[config.mk]
export PLATFORM = ihp-sg13g2
export DESIGN_NAME = melody_sequencer
export DESIGN_NICKNAME = d
export VERILOG_FILES = /design/src/rtl/melody_sequencer.sv
export SDC_FILE = /design/constraint.sdc
export NUM_CORES = 1
export LEC_CHECK = 0
export ABC_CLOCK_PERIOD_IN_PS = 1780
export CAP_MARGIN = 20
export CORE_MARGIN = 25
export CORE_UTILIZATION = 49
export CTS_CLUSTER_DIAMETER = 60
export DETAILED_ROUTE_END_ITERATION = 8
export DONT_BUFFER_PORTS = 1
export MAX_ROUTING_LAYER = Metal4
export PLACE_DENSITY_LB_ADDON = 0.15
export SLEW_MARGIN = 10
export SYNTH_ARGS = -nofsm -noshare
export SYNTH_HDL_FRONTEND = slang
export SYNTH_SLANG_ARGS = --single-unit
[constraint.sdc]
create_clock -name clk -period 1.78 [get_ports clk]
set_clock_uncertainty 0.1 [all_clocks]
set_input_delay 0.445 -clock clk [delete_from_list [all_inputs] [get_ports clk]]
set_output_delay 0.445 -clock clk [all_outputs]
set_load 0.05 [all_outputs]
[src/rtl/melody_sequencer.sv]
// Plays a fixed 14-entry tune from ROM as one-hot note selects for the sine synth.
// Each entry is followed by an all-zero gap so that a repeated note retriggers.
module melody_sequencer #(
    parameter int TEMPO_DIV  = 12500000,
    parameter int GAP_CYCLES = 500000
) (
    input  logic       clk,
    input  logic       rst,
    input  logic       start,
    input  logic       stop,
    input  logic       loop_en,
    output logic [7:0] notes,
    output logic       busy,
    output logic [3:0] step,
    output logic       done
);

    typedef enum logic [1:0] {
        IDLE = 2'd0,
        NOTE = 2'd1,
        GAP  = 2'd2
    } state_t;

    localparam logic [23:0] PRESC_LAST = 24'(TEMPO_DIV - 1);
    localparam logic [19:0] GAP_LAST   = 20'(GAP_CYCLES - 1);

    // Entry layout: {end, rest, dur[1:0], note[2:0]}; length is dur+1 beats.
    function automatic logic [6:0] rom_entry(input logic [3:0] idx);
        logic [6:0] e;
        case (idx)
            4'd0, 4'd1, 4'd2, 4'd3,
            4'd4, 4'd5, 4'd6, 4'd7: e = {1'b0, 1'b0, 2'd0, idx[2:0]};
            4'd8:    e = {1'b0, 1'b0, 2'd1, 3'd4};
            4'd9:    e = {1'b0, 1'b1, 2'd1, 3'd0};
            4'd10:   e = {1'b0, 1'b0, 2'd0, 3'd5};
            4'd11:   e = {1'b0, 1'b0, 2'd0, 3'd4};
            4'd12:   e = {1'b0, 1'b0, 2'd0, 3'd2};
            4'd13:   e = {1'b1, 1'b0, 2'd3, 3'd0};
            default: e = {1'b1, 1'b1, 2'd0, 3'd0};
        endcase
        return e;
    endfunction

    function automatic logic [7:0] onehot(input logic [6:0] e);
        return e[5] ? 8'h00 : (8'h01 << e[2:0]);
    endfunction

    state_t      state_q, state_d;
    logic [23:0] presc_q, presc_d;
    logic [1:0]  beat_q,  beat_d;
    logic [19:0] gap_q,   gap_d;
    logic [3:0]  step_q,  step_d;
    logic [7:0]  notes_q, notes_d;
    logic        done_q,  done_d;

    logic [6:0] cur_entry;
    logic [6:0] next_entry;
    logic [6:0] first_entry;

    assign cur_entry   = rom_entry(step_q);
    assign next_entry  = rom_entry(step_q + 4'd1);
    assign first_entry = rom_entry(4'd0);

    always_ff @(posedge clk or posedge rst) begin
        if (rst) begin
            state_q <= IDLE;
            presc_q <= '0;
            beat_q  <= '0;
            gap_q   <= '0;
            step_q  <= '0;
            notes_q <= '0;
            done_q  <= 1'b0;
        end else begin
            state_q <= state_d;
            presc_q <= presc_d;
            beat_q  <= beat_d;
            gap_q   <= gap_d;
            step_q  <= step_d;
            notes_q <= notes_d;
            done_q  <= done_d;
        end
    end

    always_comb begin
        state_d = state_q;
        presc_d = presc_q;
        beat_d  = beat_q;
        gap_d   = gap_q;
        step_d  = step_q;
        notes_d = notes_q;
        done_d  = 1'b0;

        case (state_q)
            IDLE: begin
                notes_d = 8'h00;
                step_d  = 4'd0;
                if (start && !stop) begin
                    notes_d = onehot(first_entry);
                    presc_d = '0;
                    beat_d  = '0;
                    state_d = NOTE;
                end
            end

            NOTE: begin
                if (stop) begin
                    state_d = IDLE;
                    notes_d = 8'h00;
                    step_d  = 4'd0;
                end else if (presc_q == PRESC_LAST) begin
                    presc_d = '0;
                    if (beat_q == cur_entry[4:3]) begin
                        notes_d = 8'h00;
                        gap_d   = '0;
                        state_d = GAP;
                    end else begin
                        beat_d = beat_q + 2'd1;
                    end
                end else begin
                    presc_d = presc_q + 24'd1;
                end
            end

            GAP: begin
                if (stop) begin
                    state_d = IDLE;
                    notes_d = 8'h00;
                    step_d  = 4'd0;
                end else if (gap_q == GAP_LAST) begin
                    presc_d = '0;
                    beat_d  = '0;
                    if (!cur_entry[6]) begin
                        step_d  = step_q + 4'd1;
                        notes_d = onehot(next_entry);
                        state_d = NOTE;
                    end else if (loop_en) begin
                        step_d  = 4'd0;
                        notes_d = onehot(first_entry);
                        state_d = NOTE;
                    end else begin
                        step_d  = 4'd0;
                        notes_d = 8'h00;
                        done_d  = 1'b1;
                        state_d = IDLE;
                    end
                end else begin
                    gap_d = gap_q + 20'd1;
                end
            end

            default: begin
                state_d = IDLE;
                notes_d = 8'h00;
                step_d  = 4'd0;
            end
        endcase
    end

    assign notes = notes_q;
    assign busy  = (state_q != IDLE);
    assign step  = step_q;
    assign done  = done_q;

endmodule

==> flow_summary.toml, run 1 <==
[outcome]
status = "complete, but fails checks"
violations = "max-fanout violations"

[drt]
routed_wl_um = 11700
ant_nets = 0
metal4_length_um = 199
wl_metal2_um = 5910
drtPass1Iterations = 4
wl_per_cell_um = 25.6
wl_metal3_um = 5600
drt-vias-per-instance = 6.82
drc = 0
vias = 3117
drtIter0Drc = 251

[timing]
slew_violations = 0
period_share = 0.919
relSlewSlack = 0.817
rsz0062_at_grt = "no"
setup_ws_ns = 0.145
tns_ns = 0
finalSetupViolCount = 0
min_period_ns = 1.63
drv_fanout = 1
fmax_mhz = 612
worstMarginPinSlew_ns = 0.458
hold_violations = 0

[setup_path]
crit_type = "reg2reg"
cp-end-kind = "flip-flop"
required_ns = 1.89
cp_data_arrival_time_ns = 1.75
critPathLaunchType = "flip-flop"
worstPathMaxFanout = 6

[synthesis]
synth-xor-area-share = 0.0229
avgSynthCellArea_sq_um = 15.4
synthSimpleGateAreaFrac = 0.307
yosys_warnings = 1
muxShareOfSynthArea = 0.0200
synth_nets = 417
synthCells = 412
synth-compound-area-share = 0.142
ys_seq_elements = 61
synth_comb_area_leader = "simple AND/OR/NAND/NOR gates"
synth_area_sq_um = 6340
ys_seq_area_frac = 0.472
synth_cell_types = 32

[clocking]
clk_pin_slew_ns = 0.03
clock-root-buffer = "buf_4"
cts_tree = "built"
numCtsBuffers = 17
post_cts_resized = 0
post_cts.repair.setup_buffers = 0
cts_hold_buffers = 0
htree_num_levels = 4
cts_buffer_depth = 2
clk_latency_ns = 0.34
clock_sinks = 61

[global_route]
grt_max_degree = 17
grt_pass1_vias = 3274
antenna_found_initial = 0
overflow = 0
grt_use_metal2 = 0.151
gr-max-usage-layer = "Metal2"
grt_pass1_wl_um = 19700
metal3_usage = 0.106
metal4_usage = 0.000513
grtUsageTotal = 0.0878

[power]
finalPower_mw = 3.19
vdd.ir_drop.worst_mv = 5.07
p_per_area_nw_per_um2 = 459
leakagePower_nw = 369

[layout]
nets = 461
drive_gt1_frac = 0.0591
post_layout_nonfiller_instances = 457
diodes = 0
design_area_sq_um = 6950
areaGrowthSynthToFinish_pct = 9.62

[run]
drv_cap = 0

[placement]
dpl_worst_slack_ns = 0.163
dp.cells = 437
gp_congestion = 0.621
place_area_sq_um = 6530
hpwl_um = 8850
portBuffers = 0

[hold_path]
hold_class = "in2reg"

[floorplanning]
taps = 0
chipHeight_um = 164
start_util = 0.510
die-area_sq_um = 26800
coreArea_sq_um = 12400
fp.dieW_um = 164
rows = 29
boundaryPins = 19
-- routing by layer --
metal   share of wire  vias up
Metal3           0.48       46
Metal2           0.50     1462
Metal5              0        -
Metal4          0.017        0
Metal1              -     1609
-- final cells by class --
| class | instances | area, sq um |
|---|---|---|
| fillers | 697 | 5470 |
| multi-input cells | 317 | 3130 |
| flip-flops and latches | 61 | 2990 |
| clock buffers | 17 | 392 |
| repair buffers | 44 | 337 |
| inverters | 15 | 83.5 |
| clock inverters | 3 | 16.3 |
-- logic make-up (layout without fill, tap and decap cells) --
| group | Yosys count | after routing |
|---|---|---|
| compound gates | 94 | 94 |
| xor+xnor | 10 | 10 |
| buf+inv | 34 | 79 |
| flops | 61 | 61 |
| mux | 7 | 7 |
| simple gates | 206 | 206 |
-- Yosys cell counts --
cell / instances / share of area
dfrbpq_1: 61 / 0.47
o21ai_1: 57 / 0.082
nand2_1: 37 / 0.042
nand3_1: 28 / 0.040
nor2_1: 26 / 0.030
a21oi_1: 24 / 0.034
nor3_1: 20 / 0.029
buf_1: 16 / 0.018
inv_1: 15 / 0.013
nor4_1: 15 / 0.026
nand4_1: 13 / 0.022
and2_1: 12 / 0.017
a21o_1: 10 / 0.020
nand2b_1: 10 / 0.014
or3_1: 10 / 0.020
or2_1: 9 / 0.013
and4_1: 8 / 0.018
mux2_1: 7 / 0.020
nor2b_1: 7 / 0.010
xnor2_1: 6 / 0.014
xor2_1: 4 / 0.0092
or4_1: 3 / 0.0069
a22oi_1: 2 / 0.0034
and3_1: 2 / 0.0040
buf_2: 2 / 0.0029
nor4_2: 2 / 0.0069
a21oi_2: 1 / 0.0023
and4_2: 1 / 0.0026
buf_4: 1 / 0.0023
nand2_2: 1 / 0.0017
nand3b_1: 1 / 0.0020
nor2_2: 1 / 0.0017
-- critical path, stage by stage, from the launching register on --
cell and delay, ns:
dfrbpq_1 0.24, and4_2 0.25, nand2_2 0.11, nor4_1 0.22
a22oi_1 0.17, buf_1 0.16, or4_1 0.21, nand3_1 0.05
-- stage by stage --
stage	utilization	hold WS (ns)
floorplan	-	0.178
global placement	0.526	0.202
detailed placement	0.526	0.205
CTS	0.558	0.145
global route	0.559	0.123
finish	0.559	0.146
-- worst paths after layout --
path / from / to / slack (ns) / cells after the start
min reg2reg: presc_q[2] / presc_q[2] / 0.22 / 1
max: presc_q[1] / gap_q[16] / 0.15 / 7
min: stop / notes[0] / 0.15 / 2
min in group asynchronous: rst / step[2] / 0.23 / 1
max in group asynchronous: rst / presc_q[9] / 0.93 / 3
max reg2reg: presc_q[1] / gap_q[16] / 0.15 / 7
-- placed cells by master (no fill, tap or decap), types with 2 or more instances in the layout --
cell type,synthesis,final
or2_1,9,9
buf_1,16,42
nor4_1,15,14
nand2_1,37,37
nor2_1,26,26
dfrbpq_1,61,61
and4_1,8,8
nand2b_1,10,10
xor2_1,4,4
inv_1,15,17
buf_8,0,17
o21ai_1,57,57
and3_1,2,2
a22oi_1,2,2
and2_1,12,12
a21o_1,10,10
mux2_1,7,7
nor3_1,20,20
xnor2_1,6,6
nor4_2,2,3
nand4_1,13,13
nand3_1,28,28
or4_1,3,3
a21oi_1,24,24
nor2b_1,7,7
or3_1,10,10
-- sequential cells by signal (all words and copies together) (netlist names) --
register,cells
beat_q,2
done,1
presc_q,24
step,4
state_q,2
notes,8
gap_q,20
-- report_power, final --
group	switching (mW)	internal, mW
sequential	0.0309	1.90
clock	0.399	0.681
combinational	0.116	0.0583
total	0.546	2.64
Power figures use the tool's default switching activity.
==> run 2: changes to the inputs <==
--- a/config.mk
+++ b/config.mk
@@ -13,7 +13,7 @@
 export DETAILED_ROUTE_END_ITERATION = 8
 export DONT_BUFFER_PORTS = 1
 export MAX_ROUTING_LAYER = Metal4
-export PLACE_DENSITY_LB_ADDON = 0.15
+export PLACE_DENSITY = 0.75
 export SLEW_MARGIN = 10
 export SYNTH_ARGS = -nofsm -noshare
 export SYNTH_HDL_FRONTEND = slang
==> run 2 against run 1 <==
Against the previous run:
- the flow still finishes with violations (max-fanout violations)
- non-clock buffer count decreased by 2
- first-iteration DRC count increased by 11%
- flip-flop and latch count unchanged
- largest power group unchanged
==> flow_summary.toml, run 2 (synthesized netlist as in run 1, its figures left out) <==
[outcome]
status = "complete, but fails checks"
violations = "max-fanout violations"

[floorplanning]
chipHeight_um = 164
rows = 29
boundaryPins = 19
taps = 0
fp.dieW_um = 164
die-area_sq_um = 26800
start_util = 0.510
coreArea_sq_um = 12400

[layout]
diodes = 0
multi_input_area_sq_um = 3130
layout_commonest_cell = "dfrbpq_1"
final_cell_mix = "dfrbpq_1 (61), o21ai_1 (57), nand2_1 (37), buf_1 (33), nand3_1 (28)"
fin_util = 0.560
seqCellArea_sq_um = 2990
fill_cells = 664
design_area_sq_um = 6950
areaGrowthSynthToFinish_pct = 9.65
nets = 459
regMostFlops = "presc_q"
drive_gt1_frac = 0.0769
largest_register_ffs = 24

[power]
leakagePower_nw = 376
finalPower_mw = 3.19
vdd.ir_drop.worst_mv = 8.36
p_per_area_nw_per_um2 = 459

[setup_path]
cp_data_arrival_time_ns = 1.77
required_ns = 1.89
cp-end-kind = "flip-flop"
critPathBufInv = 2
crit_path_frequent_cell = "o21ai_1"
crit_slowest_cell = "a21o_2"
path_cells = "and4_1 > and2_1 > nand4_1 > a21o_2 > buf_4 > buf_1 > o21ai_1 > o21ai_1"
critPathLaunchType = "flip-flop"
worstPathMaxFanout = 8
crit_type = "reg2reg"
max_stage_delay_ns = 0.25
critical_path.top_delay_family = "simple AND/OR/NAND/NOR gates"

[global_route]
grt_pass1_vias = 3067
grt_max_degree = 17
overflow = 0
grt_pass1_wl_um = 19300
antenna_found_initial = 0
grtUsageTotal = 0.0862

[timing]
period_share = 0.935
finalSetupViolCount = 0
drv_fanout = 1
min_period_ns = 1.66
rsz0062_at_grt = "no"
worstMarginPinSlew_ns = 0.386
tns_ns = 0
relSlewSlack = 0.846
hold_violations = 0
whs_ns = 0.174
slew_violations = 0
fmax_mhz = 601

[placement]
place_area_sq_um = 6530
portBuffers = 0
hpwl_um = 8480
gp_congestion = 0.599

[drt]
drtIter0Drc = 278
ant_nets = 0
drtPass1Iterations = 4
vias = 3196
drc = 0
wl_per_cell_um = 25.3
routed_wl_um = 11500
drt-vias-per-instance = 7.02

[clocking]
post_cts_resized = 0
numCtsBuffers = 17
clock-root-buffer = "buf_4"
cts_hold_buffers = 0
clk_latency_ns = 0.33
cts_buffer_depth = 2
htree_num_levels = 4
clk_pin_slew_ns = 0.03
clock_sinks = 61
cts_tree = "built"
post_cts.repair.setup_buffers = 0

[run]
drv_cap = 0

[hold_path]
hold_class = "in2reg"
run 2: cell count changes in the layout (fill, tap and decap cells not counted), sizes merged:
cell | previous run | this run
buf | 61 | 59
run 2: worst register-to-register path: cells and delay by family (launching register included):
family                 cells  stage delay (ns)
flip-flops                 1             0.22
AO/OA/AOI/OAI              3             0.42
AND/OR/NAND/NOR            3             0.57
buffers and inverters      2             0.23
run 2: final timing paths:
path                                 from  cells past startpoint          end  slack (ns)
max in group asynchronous             rst                      3  presc_q[19]        0.90
worst max-delay path             gap_q[0]                      8   presc_q[4]        0.12
worst min register to register  gap_q[17]                      2    gap_q[17]        0.21
min in group asynchronous             rst                      1   presc_q[3]        0.22
worst min-delay path                 stop                      2     notes[0]        0.17
worst max register to register   gap_q[0]                      8   presc_q[4]        0.12
run 2: cell type report:
type	count	share of cell area
clock buffers	17	0.0564
clock inverters	3	0.00235
inverters	15	0.0120
multi-input cells	317	0.451
flip-flops and latches	61	0.430
repair buffers	42	0.0486
run 2: report_power, final:
group	internal [mW]	switching [mW]	total, mW
clock	0.681	0.393	1.07
sequential	1.90	0.0298	1.93
combinational	0.0616	0.120	0.182
total	2.64	0.542	3.19
run 2: stage by stage:
| stage | worst slack (ns) | instances |
|---|---|---|
| after floorplan | 0.255 | 412 |
| after global placement | 0.124 | 435 |
| after detailed placement | 0.0942 | 435 |
| after CTS | 0.0775 | 455 |
| after global routing | 0.0181 | 455 |
| final | 0.115 | 455 |
run 2: per-layer routing:
layer | global-route usage | routed length (um) | up-vias
Metal4 | 0.00120 | 522 | 0
Metal3 | 0.0938 | 5070 | 102
Metal1 | - | - | 1615
Metal5 | - | 0 | -
Metal2 | 0.161 | 5910 | 1479
==> run 3: changes to the inputs <==
--- a/config.mk
+++ b/config.mk
@@ -7,6 +7,7 @@
 export LEC_CHECK = 0
 export ABC_CLOCK_PERIOD_IN_PS = 1780
 export CAP_MARGIN = 20
+export CORE_ASPECT_RATIO = 0.5
 export CORE_MARGIN = 25
 export CORE_UTILIZATION = 49
 export CTS_CLUSTER_DIAMETER = 60
==> run 3 against run 2 <==
Against the previous run:
- sequential share of layout area decreased by 1.9 points
- largest power group unchanged
- first-iteration DRC count decreased by 31%
- power increased by 24%
- worst hold slack improved by 0.024 ns
- the run still ends with max-fanout violations unresolved
- routed wire length increased by 3.0%
- non-clock buffer count decreased by 3
- sequential power about the same
==> flow_summary.toml, run 3 (synthesized netlist as in run 1, its figures left out) <==
[placement]
hpwl_um = 8820
dpl_worst_slack_ns = 0.126
portBuffers = 0
dp.cells = 432
place_area_sq_um = 6480
gp_congestion = 0.561

[clocking]
htree_num_levels = 4
clk_pin_slew_ns = 0.03
cts_tree = "built"
numCtsBuffers = 17
clock-root-buffer = "buf_8"
clock_sinks = 61
clk_latency_ns = 0.29
cts_hold_buffers = 0
cts_buffer_depth = 2

[global_route]
grt_pass1_vias = 3058
grt_pass1_wl_um = 19600
antenna_found_initial = 0
grtUsageTotal = 0.0823
overflow = 0
grt_max_degree = 17

[power]
finalPower_mw = 3.96
vdd.ir_drop.worst_mv = 5.62
p_int_mw = 3.31
switchingPower_uw = 654
leakagePower_nw = 348
p_sw_frac = 0.165
p_per_area_nw_per_um2 = 545
clkPwrFrac = 0.469
seq_power_share = 0.491
combPwrFrac = 0.040

[setup_path]
worstPathMaxFanout = 7
critPathLaunchType = "flip-flop"
cp-end-kind = "flip-flop"
required_ns = 1.84
crit_type = "reg2reg"
cp_data_arrival_time_ns = 1.71

[timing]
whs_ns = 0.198
setup_ws_ns = 0.129
relSlewSlack = 0.842
rsz0062_at_grt = "no"
slew_violations = 0
min_period_ns = 1.65
tns_ns = 0
fmax_mhz = 606
period_share = 0.927
finalSetupViolCount = 0
hold_violations = 0
drv_fanout = 1
worstMarginPinSlew_ns = 0.396

[outcome]
status = "complete, but fails checks"
violations = "max-fanout violations"

[layout]
drive_gt1_frac = 0.0642
layout_commonest_cell = "dfrbpq_1"
fin_util = 0.600
diodes = 0
final_cell_mix = "dfrbpq_1 (61), o21ai_1 (57), nand2_1 (37), buf_1 (36), nand3_1 (28)"
largest_register_ffs = 24
seqCellArea_sq_um = 2990
regMostFlops = "presc_q"
design_area_sq_um = 7270
fill_cells = 608
post_layout_nonfiller_instances = 452
areaGrowthSynthToFinish_pct = 14.7
multi_input_area_sq_um = 3140
nets = 456

[run]
drv_cap = 0

[drt]
wl_metal2_um = 6160
wl_per_cell_um = 26.2
drc = 0
wl_metal3_um = 5080
drtIter0Drc = 192
metal4_length_um = 611
routed_wl_um = 11900
drtPass1Iterations = 4
ant_nets = 0
vias = 3202
drt-vias-per-instance = 7.08

[floorplanning]
start_util = 0.523
fp.dieW_um = 211
rows = 20
taps = 0
boundaryPins = 19
coreArea_sq_um = 12100
die-area_sq_um = 27500
chipHeight_um = 130

[hold_path]
hold_class = "in2reg"
[run 3: cell count changes in the layout (fill, tap and decap cells not counted)]
cell and change:
buf_16 +16, nor4_1 -1, buf_4 -4, a21o_2 -1, buf_8 -15, buf_1 +3, buf_2 -3, nor4_2 +1
a21o_1 +1
[run 3: power by group through the flow]
stage	clock network [mW]	registers [mW]	logic (mW)
5_1_grt	1.94	1.95	0.181
3_3_place_gp	0	1.96	0.152
6_report	1.86	1.95	0.158
3_5_place_dp	0	1.96	0.158
4_1_cts	1.88	1.94	0.159
2_1_floorplan	0	1.95	0.119
[run 3: critical path: stages, from the launching register on]
cell      delay (ns)
dfrbpq_1        0.23
nor2b_1         0.16
nand4_1         0.25
nor4_2          0.20
a22oi_1         0.14
buf_1           0.16
or3_1           0.18
a21oi_1         0.09
[run 3: cell type report]
type | instances | share of cell area
clock buffers | 17 | 0.103
inverters | 15 | 0.0115
flip-flops and latches | 61 | 0.411
multi-input cells | 317 | 0.432
clock inverters | 3 | 0.00225
repair buffers | 39 | 0.0397
[run 3: final timing paths]
kind | from | to | slack, ns | depth (start not counted)
worst max-delay path | presc_q[13] | gap_q[11] | 0.13 | 7
worst min-delay path | stop | notes[0] | 0.20 | 2
worst max register to register | presc_q[13] | gap_q[11] | 0.13 | 7
worst min register to register | presc_q[20] | presc_q[20] | 0.21 | 1
max in group asynchronous | rst | gap_q[2] | 0.89 | 3
min in group asynchronous | rst | presc_q[17] | 0.24 | 1
[run 3: per-layer routing]
metal / track usage / share of wire / up-vias
Metal3: 0.0891 / 0.43 / 128
Metal1: - / - / 1603
Metal4: 0 / 0.052 / 0
Metal5: - / 0 / -
Metal2: 0.156 / 0.52 / 1471
[run 3: what timing repair did]
item | 4_1_cts | 5_1_grt
setup buffers | 0 | 0
setup endpoints to repair | 0 | 4
resized for setup | 0 | 2
